<file path="config.mk">
export PLATFORM = asap7
export DESIGN_NAME = array_frame_arb
export DESIGN_NICKNAME = d
export VERILOG_FILES = /design/src/rtl/array_pkg.sv /design/src/rtl/array_frame_reg.sv /design/src/rtl/array_frame_arb.sv
export SDC_FILE = /design/constraint.sdc
export NUM_CORES = 1
export LEC_CHECK = 0
export BUFFER_PORTS_ARGS = -buffer_cell BUFx2_ASAP7_75t_R
export CORE_MARGIN = 1
export CORE_UTILIZATION = 50
export CORNER = BC
export CTS_CLUSTER_DIAMETER = 30
export DETAILED_ROUTE_END_ITERATION = 6
export PLACE_DENSITY_LB_ADDON = 0.1
export SLEW_MARGIN = 40
export SYNTH_ARGS = -nofsm -noshare
export SYNTH_HDL_FRONTEND = slang
export SYNTH_SLANG_ARGS = --single-unit
</file>
<file path="constraint.sdc">
# times in ps, capacitances in fF
create_clock -name clk -period 240 [get_ports clk]
set_clock_uncertainty 10 [all_clocks]
set_input_delay 0 -clock clk [delete_from_list [all_inputs] [get_ports clk]]
set_output_delay 0 -clock clk [all_outputs]
set_load 5 [all_outputs]
</file>
<file path="src/rtl/array_pkg.sv">
// Shared array frame layout, width defaults and arbiter state encoding.
// Pure definitions: no latency, no backpressure.
package array_pkg;

    localparam int ARRAY_COL_ADDR_W = 6;
    localparam int ARRAY_ROW_ADDR_W = 16;
    localparam int ARRAY_DATA_W     = 64;
    localparam int ARRAY_FRAME_W    = 3 + ARRAY_COL_ADDR_W + ARRAY_ROW_ADDR_W + ARRAY_DATA_W;

    // State values double as the arb_owner encoding (00 none, 01 write, 10 read).
    typedef enum logic [1:0] {
        IDLE    = 2'b00,
        WR_LOCK = 2'b01,
        RD_LOCK = 2'b10
    } arb_state_t;

    typedef enum logic {
        OWNER_WR = 1'b0,
        OWNER_RD = 1'b1
    } arb_owner_t;

    // Frame layout at default widths, MSB first: eof, sof, rw, data, raddr, caddr.
    typedef struct packed {
        logic                        eof;
        logic                        sof;
        logic                        rw;
        logic [ARRAY_DATA_W-1:0]     data;
        logic [ARRAY_ROW_ADDR_W-1:0] raddr;
        logic [ARRAY_COL_ADDR_W-1:0] caddr;
    } array_frame_t;

    // Flag bits sit directly above the address and data fields.
    function automatic int frame_rw_bit(input int col_w, input int row_w, input int data_w);
        return col_w + row_w + data_w;
    endfunction

    function automatic int frame_sof_bit(input int col_w, input int row_w, input int data_w);
        return col_w + row_w + data_w + 1;
    endfunction

    function automatic int frame_eof_bit(input int col_w, input int row_w, input int data_w);
        return col_w + row_w + data_w + 2;
    endfunction

endpackage

</file>
<file path="src/rtl/array_frame_reg.sv">
// Valid/ready pipeline register for the arbitrated frame stream; 1-cycle latency.
// Backpressure: load_en = !valid || ready, so it streams at full rate and holds data while stalled.
module array_frame_reg
    import array_pkg::*;
#(
    parameter int WIDTH = ARRAY_FRAME_W
) (
    input  logic             clk,
    input  logic             rst_n,
    input  logic             beat_valid,
    input  logic [WIDTH-1:0] beat_data,
    output logic             load_en,
    output logic             frame_valid,
    output logic [WIDTH-1:0] frame_data,
    input  logic             frame_ready
);

    assign load_en = !frame_valid || frame_ready;

    always_ff @(posedge clk or negedge rst_n) begin
        if (!rst_n) begin
            frame_valid <= 1'b0;
            frame_data  <= '0;
        end else if (load_en) begin
            frame_valid <= beat_valid;
            if (beat_valid) begin
                frame_data <= beat_data;
            end
        end
    end

endmodule

</file>
<file path="src/rtl/array_frame_arb.sv">
// Whole-frame arbiter between write and read requesters into one registered stream; 1-cycle latency.
// Backpressure: only the granted requester sees ready, and only while the output register can load.
module array_frame_arb
    import array_pkg::*;
#(
    parameter int ARRAY_COL_ADDR_WIDTH   = ARRAY_COL_ADDR_W,
    parameter int ARRAY_ROW_ADDR_WIDTH   = ARRAY_ROW_ADDR_W,
    parameter int ARRAY_DATA_WIDTH       = ARRAY_DATA_W,
    parameter int ARRAY_FRAME_DATA_WIDTH = 3 + ARRAY_COL_ADDR_WIDTH + ARRAY_ROW_ADDR_WIDTH + ARRAY_DATA_WIDTH
) (
    input  logic                              clk,
    input  logic                              rst_n,
    input  logic                              mc_en,
    input  logic                              wr_frame_valid,
    input  logic [ARRAY_FRAME_DATA_WIDTH-1:0] wr_frame_data,
    output logic                              wr_frame_ready,
    input  logic                              rd_frame_valid,
    input  logic [ARRAY_FRAME_DATA_WIDTH-1:0] rd_frame_data,
    output logic                              rd_frame_ready,
    output logic                              axi2array_frame_valid,
    output logic [ARRAY_FRAME_DATA_WIDTH-1:0] axi2array_frame_data,
    input  logic                              axi2array_frame_ready,
    output logic [1:0]                        arb_owner,
    output logic                              arb_proto_err
);

    localparam int RW_BIT  = frame_rw_bit(ARRAY_COL_ADDR_WIDTH, ARRAY_ROW_ADDR_WIDTH, ARRAY_DATA_WIDTH);
    localparam int SOF_BIT = frame_sof_bit(ARRAY_COL_ADDR_WIDTH, ARRAY_ROW_ADDR_WIDTH, ARRAY_DATA_WIDTH);
    localparam int EOF_BIT = frame_eof_bit(ARRAY_COL_ADDR_WIDTH, ARRAY_ROW_ADDR_WIDTH, ARRAY_DATA_WIDTH);

    arb_state_t state;
    arb_state_t state_nxt;
    arb_owner_t last_owner;
    arb_owner_t last_owner_nxt;

    logic                              arb_run;
    logic                              load_en;
    logic                              grant_wr;
    logic                              grant_rd;
    logic                              wr_acc;
    logic                              rd_acc;
    logic                              beat_valid;
    logic [ARRAY_FRAME_DATA_WIDTH-1:0] beat_data;
    logic                              err_set;

    // Readies stay low during reset and until the first edge after release.
    always_ff @(posedge clk or negedge rst_n) begin
        if (!rst_n) begin
            arb_run <= 1'b0;
        end else begin
            arb_run <= 1'b1;
        end
    end

    always_ff @(posedge clk or negedge rst_n) begin
        if (!rst_n) begin
            state         <= IDLE;
            last_owner    <= OWNER_RD;
            arb_proto_err <= 1'b0;
        end else begin
            state      <= state_nxt;
            last_owner <= last_owner_nxt;
            if (err_set) begin
                arb_proto_err <= 1'b1;
            end
        end
    end

    always_comb begin
        state_nxt      = state;
        last_owner_nxt = last_owner;
        grant_wr       = 1'b0;
        grant_rd       = 1'b0;

        unique case (state)
            IDLE: begin
                // Tie goes to whichever requester did not finish the previous frame.
                if (mc_en && load_en) begin
                    if (wr_frame_valid && (!rd_frame_valid || last_owner == OWNER_RD)) begin
                        grant_wr = 1'b1;
                    end else if (rd_frame_valid) begin
                        grant_rd = 1'b1;
                    end
                end
            end
            WR_LOCK: grant_wr = load_en;
            RD_LOCK: grant_rd = load_en;
            default: state_nxt = IDLE;
        endcase

        wr_frame_ready = grant_wr && arb_run;
        rd_frame_ready = grant_rd && arb_run;
        wr_acc         = wr_frame_valid && wr_frame_ready;
        rd_acc         = rd_frame_valid && rd_frame_ready;

        if (wr_acc) begin
            if (wr_frame_data[EOF_BIT]) begin
                state_nxt      = IDLE;
                last_owner_nxt = OWNER_WR;
            end else begin
                state_nxt = WR_LOCK;
            end
        end else if (rd_acc) begin
            if (rd_frame_data[EOF_BIT]) begin
                state_nxt      = IDLE;
                last_owner_nxt = OWNER_RD;
            end else begin
                state_nxt = RD_LOCK;
            end
        end

        beat_valid = wr_acc || rd_acc;
        beat_data  = wr_acc ? wr_frame_data : rd_frame_data;

        // Offending beats are flagged but still forwarded unchanged.
        err_set = (wr_acc && !wr_frame_data[RW_BIT])
               || (rd_acc && rd_frame_data[RW_BIT])
               || (beat_valid && state != IDLE && beat_data[SOF_BIT]);
    end

    assign arb_owner = state;

    array_frame_reg #(
        .WIDTH (ARRAY_FRAME_DATA_WIDTH)
    ) u_frame_reg (
        .clk         (clk),
        .rst_n       (rst_n),
        .beat_valid  (beat_valid),
        .beat_data   (beat_data),
        .load_en     (load_en),
        .frame_valid (axi2array_frame_valid),
        .frame_data  (axi2array_frame_data),
        .frame_ready (axi2array_frame_ready)
    );

endmodule

</file>
==> results of run 1 <==
[metal layers]
metal	global-route usage [%]	wire (um)	up-vias
M1	-	-	3694
M2	26.7	863	5199
M3	24.7	1690	1022
M4	4.90	451	202
M5	6.16	205	0
M6	0	0	0
M7	0	0	-
[power groups by stage]
stage / Sequential, mW / Clock (mW) / Combinational (mW)
2_1_floorplan: 1.17 / 0 / 1.68
3_3_place_gp: 1.18 / 0 / 2.20
3_5_place_dp: 1.18 / 0 / 2.21
4_1_cts: 1.16 / 0.449 / 2.31
5_1_grt: 1.18 / 0.471 / 2.62
6_report: 1.17 / 0.457 / 2.55
[layout by cell type, fill, tap and decap left out, types with 2 or more instances in the layout]
master,n
OA21x2_ASAP7_75t_R,7
BUFx16f_ASAP7_75t_R,4
OAI21x1_ASAP7_75t_R,4
OA211x2_ASAP7_75t_R,89
BUFx12_ASAP7_75t_R,5
DFFASRHQNx1_ASAP7_75t_R,95
NOR2x1_ASAP7_75t_R,83
AOI21x1_ASAP7_75t_R,175
BUFx6f_ASAP7_75t_R,9
NOR2x2_ASAP7_75t_R,5
OR2x2_ASAP7_75t_R,3
INVx1_ASAP7_75t_R,98
NAND2x1_ASAP7_75t_R,2
BUFx2_ASAP7_75t_R,756
BUFx24_ASAP7_75t_R,4
AO21x1_ASAP7_75t_R,3
BUFx3_ASAP7_75t_R,8
AND3x1_ASAP7_75t_R,4
AND4x1_ASAP7_75t_R,2
BUFx4_ASAP7_75t_R,9
TIEHIx1_ASAP7_75t_R,96
[final timing paths]
kind                                              end  slack (ps)  depth (start not counted)
max reg2reg                 u_frame_reg.frame_data[5]         -15                          9
min reg2reg                                last_owner          36                          1
min in group asynchronous  u_frame_reg.frame_data[24]           1                          5
min                         u_frame_reg.frame_data[8]         -27                          4
max                         u_frame_reg.frame_data[5]         -15                          9
max in group asynchronous                  last_owner         165                          5
[cell type report]
cell class              count  area share, %
repair buffers            783           39.9
multi-input cells         382           27.5
flip-flops and latches     95           23.7
inverters                  98           2.82
tie cells                  96           2.76
well taps                  96           1.84
clock buffers              14           1.37
clock inverters             2          0.115
[sequential cells by signal, indices dropped and copies added (netlist names)]
register                 flops
arb_owner                    2
last_owner                   1
u_frame_reg.frame_data      89
u_frame_reg.frame_valid      1
arb_run                      1
arb_proto_err                1
[timing repair]
action	CTS	global route
setup endpoints to repair	1	32
hold buffers	216	263
cloned	0	4
pin swaps	0	5
setup buffers	0	6
resized for setup	1	14
endpoints found under the hold margin	126	126
[worst max-delay path, stage by stage, from the launching register on]
cell and delay [ps]:
DFFASRHQNx1_ASAP7_75t_R 45, BUFx3_ASAP7_75t_R 15, OR2x2_ASAP7_75t_R 18, AND4x1_ASAP7_75t_R 28, OAI21x1_ASAP7_75t_R 23, BUFx3_ASAP7_75t_R 24
BUFx24_ASAP7_75t_R 26, NOR2x1_ASAP7_75t_R 16, BUFx2_ASAP7_75t_R 17, AOI21x1_ASAP7_75t_R 6
[cell families (layout without fill, tap and decap cells)]
family                 Yosys count  count (layout)
AOI/OAI and AO/OA              279             279
buffers and inverters          156             897
DFF                             95              95
other                            1              96
and+or+nand+nor                103             103
[metrics by stage]
step	instance area, um2	util [%]	setup slack [ps]
finish	152	89.3	-15.0
floorplan	90.7	-	27.8
CTS	130	76.6	3.85
detailed placement	112	66.1	21.5
global route	152	89.3	-14.5
global placement	112	66.1	25.0
==> results.txt, run 1 <==
- Status: finished, violations left
- The final reports fail on negative hold slack, negative setup slack.
- Post-Synthesis Cell Area: a little under 90 um2
* Placed cells: 1062
- Areal power density over the cells: 27500 nW/um2
- Most frequent cells after synthesis: 175 x AOI21x1_ASAP7_75t_R, 98 x INVx1_ASAP7_75t_R, 95 x DFFASRHQNx1_ASAP7_75t_R, 89 x OA211x2_ASAP7_75t_R, 88 x NOR2x1_ASAP7_75t_R
- For the pin with the worst max-slew slack, the measured transition is approximately 120 ps.
* Launching element of the worst setup path: u_frame_reg.frame_valid
- Setup repair after global routing could not meet its margin everywhere.
- Across all layers, the routed design uses 10100 vias.
- After the first detailed-routing iteration, the DRC count stood at 259.
- Commonest register cell after synthesis: DFFASRHQNx1_ASAP7_75t_R
- Placeable core region: roughly 170 um2
* Num Clock Sinks: 95
- 1st-pass router iterations: 4
- Slew Limit Fails: 0
* Fmax: 3920 MHz
- Setup Total Neg Slack: -300 ps
- STA classifies the critical path endpoint as a register.
- Post-route total power: approximately 4.2 mW
- After layout, the minimum clock period comes to ~260 ps.
* Total leakage power: between 80 and 90 nW
* Critical path type: reg2reg
- The synthesized netlist devotes 0% of its cell area to adder and majority cells.
* Inserted Clock Buffers: 9
- Horizontal extent of the die: 15.2 um
* Sequential power share: 28.0%
- STA classifies the critical path startpoint as a register.
- At the worst endpoint, the arrival time is 290 ps.
- Clock-pin slew reported for the worst setup and hold paths after clock tree synthesis: 22 ps
* Non-Filler Instances: 1566
- Main area contributors after synthesis: DFFASRHQNx1_ASAP7_75t_R 42%, AOI21x1_ASAP7_75t_R 24%, OA211x2_ASAP7_75t_R 12%, NOR2x1_ASAP7_75t_R 8.9%, INVx1_ASAP7_75t_R 5.0%
- Root buffer selected by CTS: BUFx4_ASAP7_75t_R
- Synth cell types: 20
- In the global route stage, overall resource usage came out at 12.7%.
* Worst vdd rail ir drop: between 8 and 9 mV
- Buffers placed on the I/O ports in this run total around 280.
- Net switching is 44.5% of the power.
- Tightest hold margin: -27.5 ps
- The number of global-route vias before repair is 7978.
- Relative to the synthesized area, the layout overhead comes to 75.6%.
* Worst-Skew Late Latency: around 50 ps
- Die Span Y: about 15 um
- Setup violations remaining at the end of the flow were counted as 51.
* DRC violation count after routing: 0
- Largest area contributor in the synthesized netlist: DFFASRHQNx1_ASAP7_75t_R
* R2r startpoint: u_frame_reg.frame_valid
- Relative contribution of combinational cells to total power: 61.1%
- For this design the total switching power over the nets is 1.86 mW.
- By area, the combinational part of the netlist is dominated by compound AO/OA/AOI/OAI gates.
* Relative slew margins: 63.7%
* Final Hold Fails: 88
* Fraction of layout instances using a drive strength above 1: 61.6%
- # IOs: 279
- In this run, synthesis produced a sequential element count of 95.
- Final Cycle Share: 106%
- Routability-driven placement finished with a final weighted congestion of 0.567.
- Required arrival time at the worst endpoint: between 200 and 300 ps
* Most numerous cell in the Yosys netlist: AOI21x1_ASAP7_75t_R
* Syn_area_per_cell: 0.136 um2
- Final setup margin: -15.0 ps
- The multi-input combinational cells in the finished layout cover a total of about 42 um2.
* HP Class: in2reg
* Internal power: 2.32 mW
- Warnings, synthesis: 1
- The H-tree generated during clock tree synthesis spans 3 levels.
- Summed over all layers, the global routing overflow is 0.
- Die ar.: 230 um2
- Of all flip-flops after synthesis, the portion carrying an async set or reset was 100%.
- Entering global routing, the biggest net connects 90 pins.
- Initial core utilization: between 50% and 60%
- Footprint of the flip-flops and latches: about 36 um2
* CTS tree: built
* Area share of and/or/nand/nor cells after synthesis: 10.5%
- The synthesized design devotes to its leading area cell type 41.6% of total area.
- Layout fillers: 590
- Antenna-violating nets left: 0
- The floorplan has 48 rows.
- Post-synthesis instance total: between 600 and 700
- Wires add up to 3210 um.
- Highest net fanout along the worst path: 70
- Maximum clock path buffer count: 2
* First-pass GRT wire length: 3730 um
* Max-cap viol count: 0
- Worst min-delay path startpoint: rd_frame_data[8]
* Average wire length per cell after detail routing: 2.05 um
* Half-perimeter wire length of the detailed placement result: 1560 um
- Sequential element share of the synthesized area: 41.6%
* Clock network fraction of design power: 10.9%
- N_diodes: 0
- Net count reported at finish: 1649
* Routed via count divided by cell count: between 6 and 7
* Post-synthesis xor/xnor area fraction: 0%
- Summing the areas of all compound-gate instances in the mapped netlist gives between 30 and 40% of the synthesized area.
Power figures use the tool's default switching activity.
==> run 2, diff against run 1 <==
--- a/config.mk
+++ b/config.mk
@@ -6,6 +6,7 @@
 export NUM_CORES = 1
 export LEC_CHECK = 0
 export BUFFER_PORTS_ARGS = -buffer_cell BUFx2_ASAP7_75t_R
+export CORE_ASPECT_RATIO = 1.5
 export CORE_MARGIN = 1
 export CORE_UTILIZATION = 50
 export CORNER = BC
==> results.txt, run 2 (synthesis results as in run 1) <==
* Net Sw Frac: 45.8%
- The worst setup path is captured at a register.
* Final Hold Fails: 83
- Setup repair after global routing could not meet its margin everywhere.
- Entering global routing, the biggest net connects 95 pins.
* Required arrival time at the worst endpoint: 266 ps
- Status: finished, violations left
- Dividing the detail-routed wire length by the instance count gives around 2.1 um.
* Setup Total Neg Slack: -13.5 ps
- The tree is rooted in a BUFx4_ASAP7_75t_R.
- Counting every sink on the clock net gives 95.
* Layout fillers: 582
- Static timing analysis puts the maximum clock frequency at 4080 MHz.
- Cell with the most instances on the worst path: AOI21x1_ASAP7_75t_R
- Setup violations remaining at the end of the flow were counted as 6.
- Initial detailed-routing violation count: 229
* Worst path max stage delay: approximately 46 ps
- Pre-CTS setup slack: 23.9 ps
- Number of standard-cell rows in the floorplan: 59
* Non-Filler Instances: between 1500 and 2000
* Inserted Clock Buffers: 9
* Worst-Skew Late Latency: 49 ps
- The smallest clock period supported by the final layout is computed as 245 ps.
- Compared with the post-synthesis result, the final layout area differs by 75.4%.
- Of all nets on the critical path, the largest fanout is 21.
* HP Class: in2reg
- The critical path goes through BUFx3 -> OA21x2 -> OA211x2 -> OAI21x1 -> BUFx12 -> AOI21x1 -> AOI21x1 -> BUFx2.
- Areal power density over the cells: 27100 nW/um2
* Total leakage power: 81.0 nW
* Slew at the pin closest to its max-slew limit: 106 ps
- Placeable core region: 170 um2
* Data arrival time at the worst-slack endpoint: 271 ps
* R2r worst-path depth: 8
- 1st-pass router iterations: 4
* Sequential power share: about 29%
- For this run, design rule violations remaining after detail routing come to 0.
- Commonest non-fill, non-tap cells in the layout: 769 x BUFx2_ASAP7_75t_R, 175 x AOI21x1_ASAP7_75t_R, 98 x INVx1_ASAP7_75t_R, 96 x TIEHIx1_ASAP7_75t_R, 95 x DFFASRHQNx1_ASAP7_75t_R
- In this run, placement finished with an instance count of 1086.
* Via Count: 10200
- Internal power: 2.23 mW
- Violations in the final reports: negative hold slack, negative setup slack
- The worst setup path is launched from a register.
- The congestion estimate from routability-driven global placement came to 0.553.
- Detailed placement finished with a half-perimeter wire length of between 1500 and 2000 um.
- Counting flops per register, the top entry is u_frame_reg.frame_data.
* Final setup margin: -5.01 ps
- The worst path uses 102% of the clock period.
- Count of cells along the worst hold path: 4
- The count of final max-slew check failures is 0.
- The library cell used most frequently in the layout, excluding fill and tap cells, is BUFx2_ASAP7_75t_R.
* N_diodes: 0
- Relative contribution of combinational cells to total power: 63.0%
* Critical path type: reg2reg
* Horizontal extent of the die: 12.7 um
- The tightest hold path in the finished design has a slack of -26.6 ps.
- The die covers 231 um2.
- Summed over all nets, the switching power comes to 1.88 mW.
- In this run the tool buffered the top-level ports with 278 buffer cells.
* Post-route total power: around 4 mW
- Relative slew margins: between 60% and 70%
* Number of global-route vias before repair: 8322
- Routed via count divided by cell count: 6.38
- The die is 18.1 um tall.
- Once detail routing completed, the nets flagged for antenna violations numbered 0.
- Worst vdd rail ir drop: around 13 mV
- Max-cap viol count: 0
* GRT overflow: 0
- The first global-routing pass estimated roughly 3900 um of wire.
- Clock network fraction of design power: 8.4%
- In this run the number of H-tree levels came out at 3.
- Among all stages on the critical path, the largest delay is contributed by DFFASRHQNx1_ASAP7_75t_R.
- In the final design database the tool counted 1662 nets.
- Max FFs per register: 89
- Clock-pin slew was measured on the worst setup and hold paths at 22 ps.
- In this run the deepest clock path goes through 2 buffers.
* Fraction of layout instances using a drive strength above 1: about three fifths
- 279 I/O pins were placed.
- Total routing resource utilization after global routing: 12.9%
- For this block, the routed nets add up to 3290 um of wire.
* Initial core utilization: between 50% and 60%
- CTS tree: built
run 2: cell types whose count changed in the layout (fill, tap and decap cells not counted), moves of 2 or more:
| cell | delta |
|---|---|
| BUFx3_ASAP7_75t_R | +4 |
| BUFx6f_ASAP7_75t_R | -2 |
| INVx4_ASAP7_75t_R | +2 |
| BUFx2_ASAP7_75t_R | +13 |
| BUFx12_ASAP7_75t_R | -4 |
| BUFx24_ASAP7_75t_R | -2 |
run 2: worst max-delay path: cells and delay by family, from the launching register on:
family,cells,cell delay [ps]
buf+inv,3,61
flops,1,46
compound gates,5,98
run 2: layer usage:
layer  share of wire [%]  track usage [%]  wire length (um)
M7                     0                0                 0
M6                     0                0                 0
M5                   6.7             5.20               219
M4                    15             5.37               477
M3                    54             27.4              1790
M2                    24             25.3               804
run 2: path summary, 6_finish.rpt:
path                                            startpoint                    endpoint  slack, ps
worst max register to register     u_frame_reg.frame_valid   u_frame_reg.frame_data[0]         -5
worst min-delay path                     rd_frame_data[83]  u_frame_reg.frame_data[83]        -27
min in group asynchronous                            rst_n  u_frame_reg.frame_data[20]          9
worst max-delay path               u_frame_reg.frame_valid   u_frame_reg.frame_data[0]         -5
max in group asynchronous                            rst_n  u_frame_reg.frame_data[26]        162
worst min register to register  u_frame_reg.frame_data[77]  u_frame_reg.frame_data[77]         40
run 2: cell type report:
class                           instances  area [um2]  area share (%)
Clock inverter                          4       0.379           0.250
Tie cell                               96        4.20            2.77
Timing Repair Buffer                  796        60.5            39.9
Tap cell                              118        3.44            2.27
Inverter                               98        4.29            2.83
Sequential cell                        95        36.0            23.7
Multi-Input combinational cell        382        41.7            27.5
Clock buffer                           11        1.17           0.769
run 2: power groups by stage:
stage	registers [mW]	clock network, mW	logic (mW)
floorplan	1.17	0	1.68
global placement	1.18	0	2.20
detailed placement	1.18	0	2.21
CTS	1.16	0.340	2.37
global route	1.18	0.358	2.67
finish	1.17	0.345	2.59
run 2: metrics by stage:
| step | utilization [%] | area (um2) | hold WS (ps) |
|---|---|---|---|
| CTS | 76.6 | 130 | -49.6 |
| global placement | 66.1 | 113 | -0.681 |
| finish | 89.1 | 152 | -26.6 |
| detailed placement | 66.1 | 113 | -0.259 |
| floorplan | - | 90.7 | -35.8 |
| global route | 89.1 | 152 | -27.9 |
run 2: repair_timing:
| action | in CTS | in global routing |
|---|---|---|
| setup endpoints to repair | 1 | 33 |
| hold buffers | 224 | 267 |
| pin swaps | 0 | 3 |
| setup buffers | 0 | 4 |
| hold endpoints to repair | 134 | 130 |
| gates cloned | 0 | 4 |
| gates resized for setup | 1 | 13 |
==> run 3, diff against run 2 <==
--- a/config.mk
+++ b/config.mk
@@ -8,7 +8,7 @@
 export BUFFER_PORTS_ARGS = -buffer_cell BUFx2_ASAP7_75t_R
 export CORE_ASPECT_RATIO = 1.5
 export CORE_MARGIN = 1
-export CORE_UTILIZATION = 50
+export CORE_UTILIZATION = 54
 export CORNER = BC
 export CTS_CLUSTER_DIAMETER = 30
 export DETAILED_ROUTE_END_ITERATION = 6
==> constraint.sdc (replaced) <==
# times in ps, capacitances in fF
create_clock -name clk -period 310 [get_ports clk]
set_clock_uncertainty 10 [all_clocks]
set_input_delay 0 -clock clk [delete_from_list [all_inputs] [get_ports clk]]
set_output_delay 0 -clock clk [all_outputs]
set_load 5 [all_outputs]
==> results.txt, run 3 (synthesis results as in run 1) <==
- Cell Chain, Critical Path: OA21x2 -> OA211x2 -> BUFx6f -> OA21x2 -> AND3x1 -> BUFx2 -> OR4x1 -> BUFx2
* Fmax: 3220 MHz
- Final setup vio count: 1
* Pre-CTS setup slack: 79.2 ps
* DRC violation count after routing: 0
- Maximum clock path buffer count: 2
* Inserted Clock Buffers: 9
- Worst path max stage delay: 49 ps
* Number of buffer cells added on primary ports: ~280
- Layout fillers: 395
- The checks that failed: negative hold slack, negative setup slack.
- After detailed routing, the average wire length per cell comes to ~2.2 um.
- In the final layout, flip-flops and latches occupy 36.0 um2.
- The final layout contains between 1500 and 2000 nets.
- Slew at the pin closest to its max-slew limit: 192 ps
- Data on the critical path arrives at its endpoint at 347 ps.
* Number of global-route vias before repair: 8224
* Final Cycle Share: 100%
* Areal power density over the cells: 23600 nW/um2
- In the final layout, the share of cells above drive strength 1 is just over 60%.
- At the worst endpoint, the required time is 346 ps.
- Root buffer selected by CTS: BUFx4_ASAP7_75t_R
- Relative slew margins: 39.9%
* Number of standard-cell rows in the floorplan: 57
* Initial core utilization: 54.8%
- Worst-Skew Late Latency: 48 ps
- For this block, the initial DRC count from the detailed router was 273.
* Biggest register: u_frame_reg.frame_data
* Area of combinational cells with multiple inputs: around 41 um2
- IR analysis of the VDD net gives a maximum drop of just under 10 mV.
- Total leakage power: 75.7 nW
- CTS tree: built
- Pin placement for this block handled 279 I/O pins.
* Max-cap viol count: 0
- Leading cell type in the layout, fill and taps excluded: BUFx2_ASAP7_75t_R
* Final worst path period need: 310 ps
- The congestion estimate from routability-driven global placement came to 0.577.
* Placeable core region: 158 um2
* Total routing resource utilization after global routing: 13.8%
- M2 Wirelength: 860 um
- Slew Limit Fails: 0
* Max FFs per register: 89
- Summed over all nets, wire length on M4 after detailed routing comes to roughly 490 um.
- The final route contains ~11000 vias.
- Endpoint type of the worst setup path: register
- Die ar.: 216 um2
- DRT Wirelength: approximately 3500 um
- From bottom edge to top edge, the die measures 17.5 um.
* Routed via count divided by cell count: 6.73
- Cell with the largest stage delay on the worst path: DFFASRHQNx1_ASAP7_75t_R
- Tightest hold margin: -14.7 ps
- CTS built an H-tree with a depth of 3.
- Critical path type: reg2reg
- Entering global routing, the biggest net connects 96 pins.
- The count of endpoints failing hold in the final timing report is 51.
- Setup repair after global routing left no endpoint under its margin.
- 1st-pass router iterations: 4
- The run finished, with violations left.
- The top cell types in the final layout, fill and taps aside, are 763 x BUFx2_ASAP7_75t_R, 175 x AOI21x1_ASAP7_75t_R, 98 x INVx1_ASAP7_75t_R, 96 x TIEHIx1_ASAP7_75t_R, 95 x DFFASRHQNx1_ASAP7_75t_R.
* Final core utilization: 94.2%
- Final setup margin: -0.229 ps
* HP Class: in2reg
- Along the worst path, the maximum fanout reaches 90.
- Num Clock Sinks: between 90 and 100
- The routed design uses 1860 um of M3 wire.
- N_diodes: 0
- First-pass GRT wire length: 3890 um
* Growth of design area from synthesis to finish: 72.0%
- The count of nets left with antenna violations once routing finished came out at 0.
- Horizontal extent of the die: 12.3 um
* GRT overflow: 0
- Detailed placement finished with a half-perimeter wire length of 1610 um.
* Critical path startpoint category: register
- Post-route total power: around 3.5 mW
- Clock-pin slew reported for the worst setup and hold paths after clock tree synthesis: approximately 25 ps
-- run 3: changes by cell type in the layout (fill, tap and decap cells not counted), moves of 2 or more --
cell | previous run | this run
BUFx3_ASAP7_75t_R | 12 | 3
BUFx8_ASAP7_75t_R | 2 | 0
INVx3_ASAP7_75t_R | 0 | 2
NOR2x2_ASAP7_75t_R | 4 | 0
NOR2x1_ASAP7_75t_R | 84 | 88
BUFx16f_ASAP7_75t_R | 3 | 1
BUFx2_ASAP7_75t_R | 769 | 763
-- run 3: routing by layer --
| layer | vias to the layer above | track usage (%) | part of all wire [%] |
|---|---|---|---|
| M1 | 3676 | - | - |
| M7 | - | 0 | 0.26 |
| M2 | 5426 | 27.3 | 25 |
| M4 | 259 | 4.90 | 14 |
| M3 | 1227 | 29.9 | 53 |
| M6 | 6 | 0 | 0.029 |
| M5 | 8 | 5.50 | 7.6 |
-- run 3: final cells by class --
type                            instances  share of cell area, %
Clock buffer                           11                  0.931
Clock inverter                          5                  0.441
Inverter                               98                   2.88
Multi-Input combinational cell        382                   27.8
Sequential cell                        95                   24.2
Tap cell                              114                   2.23
Tie cell                               96                   2.82
Timing Repair Buffer                  774                   38.6
-- run 3: worst max-delay path: cells and delay by family (launching register included) --
family                 cells  cell delay (ps)
buffers and inverters      3               53
DFF                        1               49
AOI/OAI and AO/OA          3               96
and+or+nand+nor            2               42
-- run 3: report_power, final --
part | internal (mW) | switching, mW | total [mW]
Combinational | 1.01 | 1.29 | 2.29
Sequential | 0.820 | 0.0978 | 0.917
Clock | 0.125 | 0.174 | 0.298
-- run 3: timing repair --
action                    CTS  global route
hold buffers              222           263
gates resized for setup     0             0
setup buffers               0             0
hold endpoints to repair  189           188
-- run 3: worst paths after layout --
kind / end / slack, ps / start / depth (start not counted)
hold reg to reg: last_owner / 51 / last_owner / 2
hold / removal: u_frame_reg.frame_data[28] / -15 / rd_frame_data[28] / 5
setup / recovery: arb_proto_err / -0.2 / u_frame_reg.frame_valid / 8
setup reg to reg: arb_proto_err / -0.2 / u_frame_reg.frame_valid / 8
min in group asynchronous: u_frame_reg.frame_data[46] / 13 / rst_n / 7
max in group asynchronous: u_frame_reg.frame_data[32] / 233 / rst_n / 7
-- run 3: stage by stage --
step / hold slack (ps) / cells / area (um2) / setup TNS [ps]
2_1_floorplan: -35.8 / 729 / 90.7 / 0
3_3_place_gp: -0.674 / 1073 / 111 / 0
3_5_place_dp: -0.687 / 1073 / 111 / 0
4_1_cts: -49.5 / 1311 / 129 / 0
5_1_grt: -15.3 / 1575 / 149 / 0
6_report: -14.7 / 1575 / 149 / -0.229
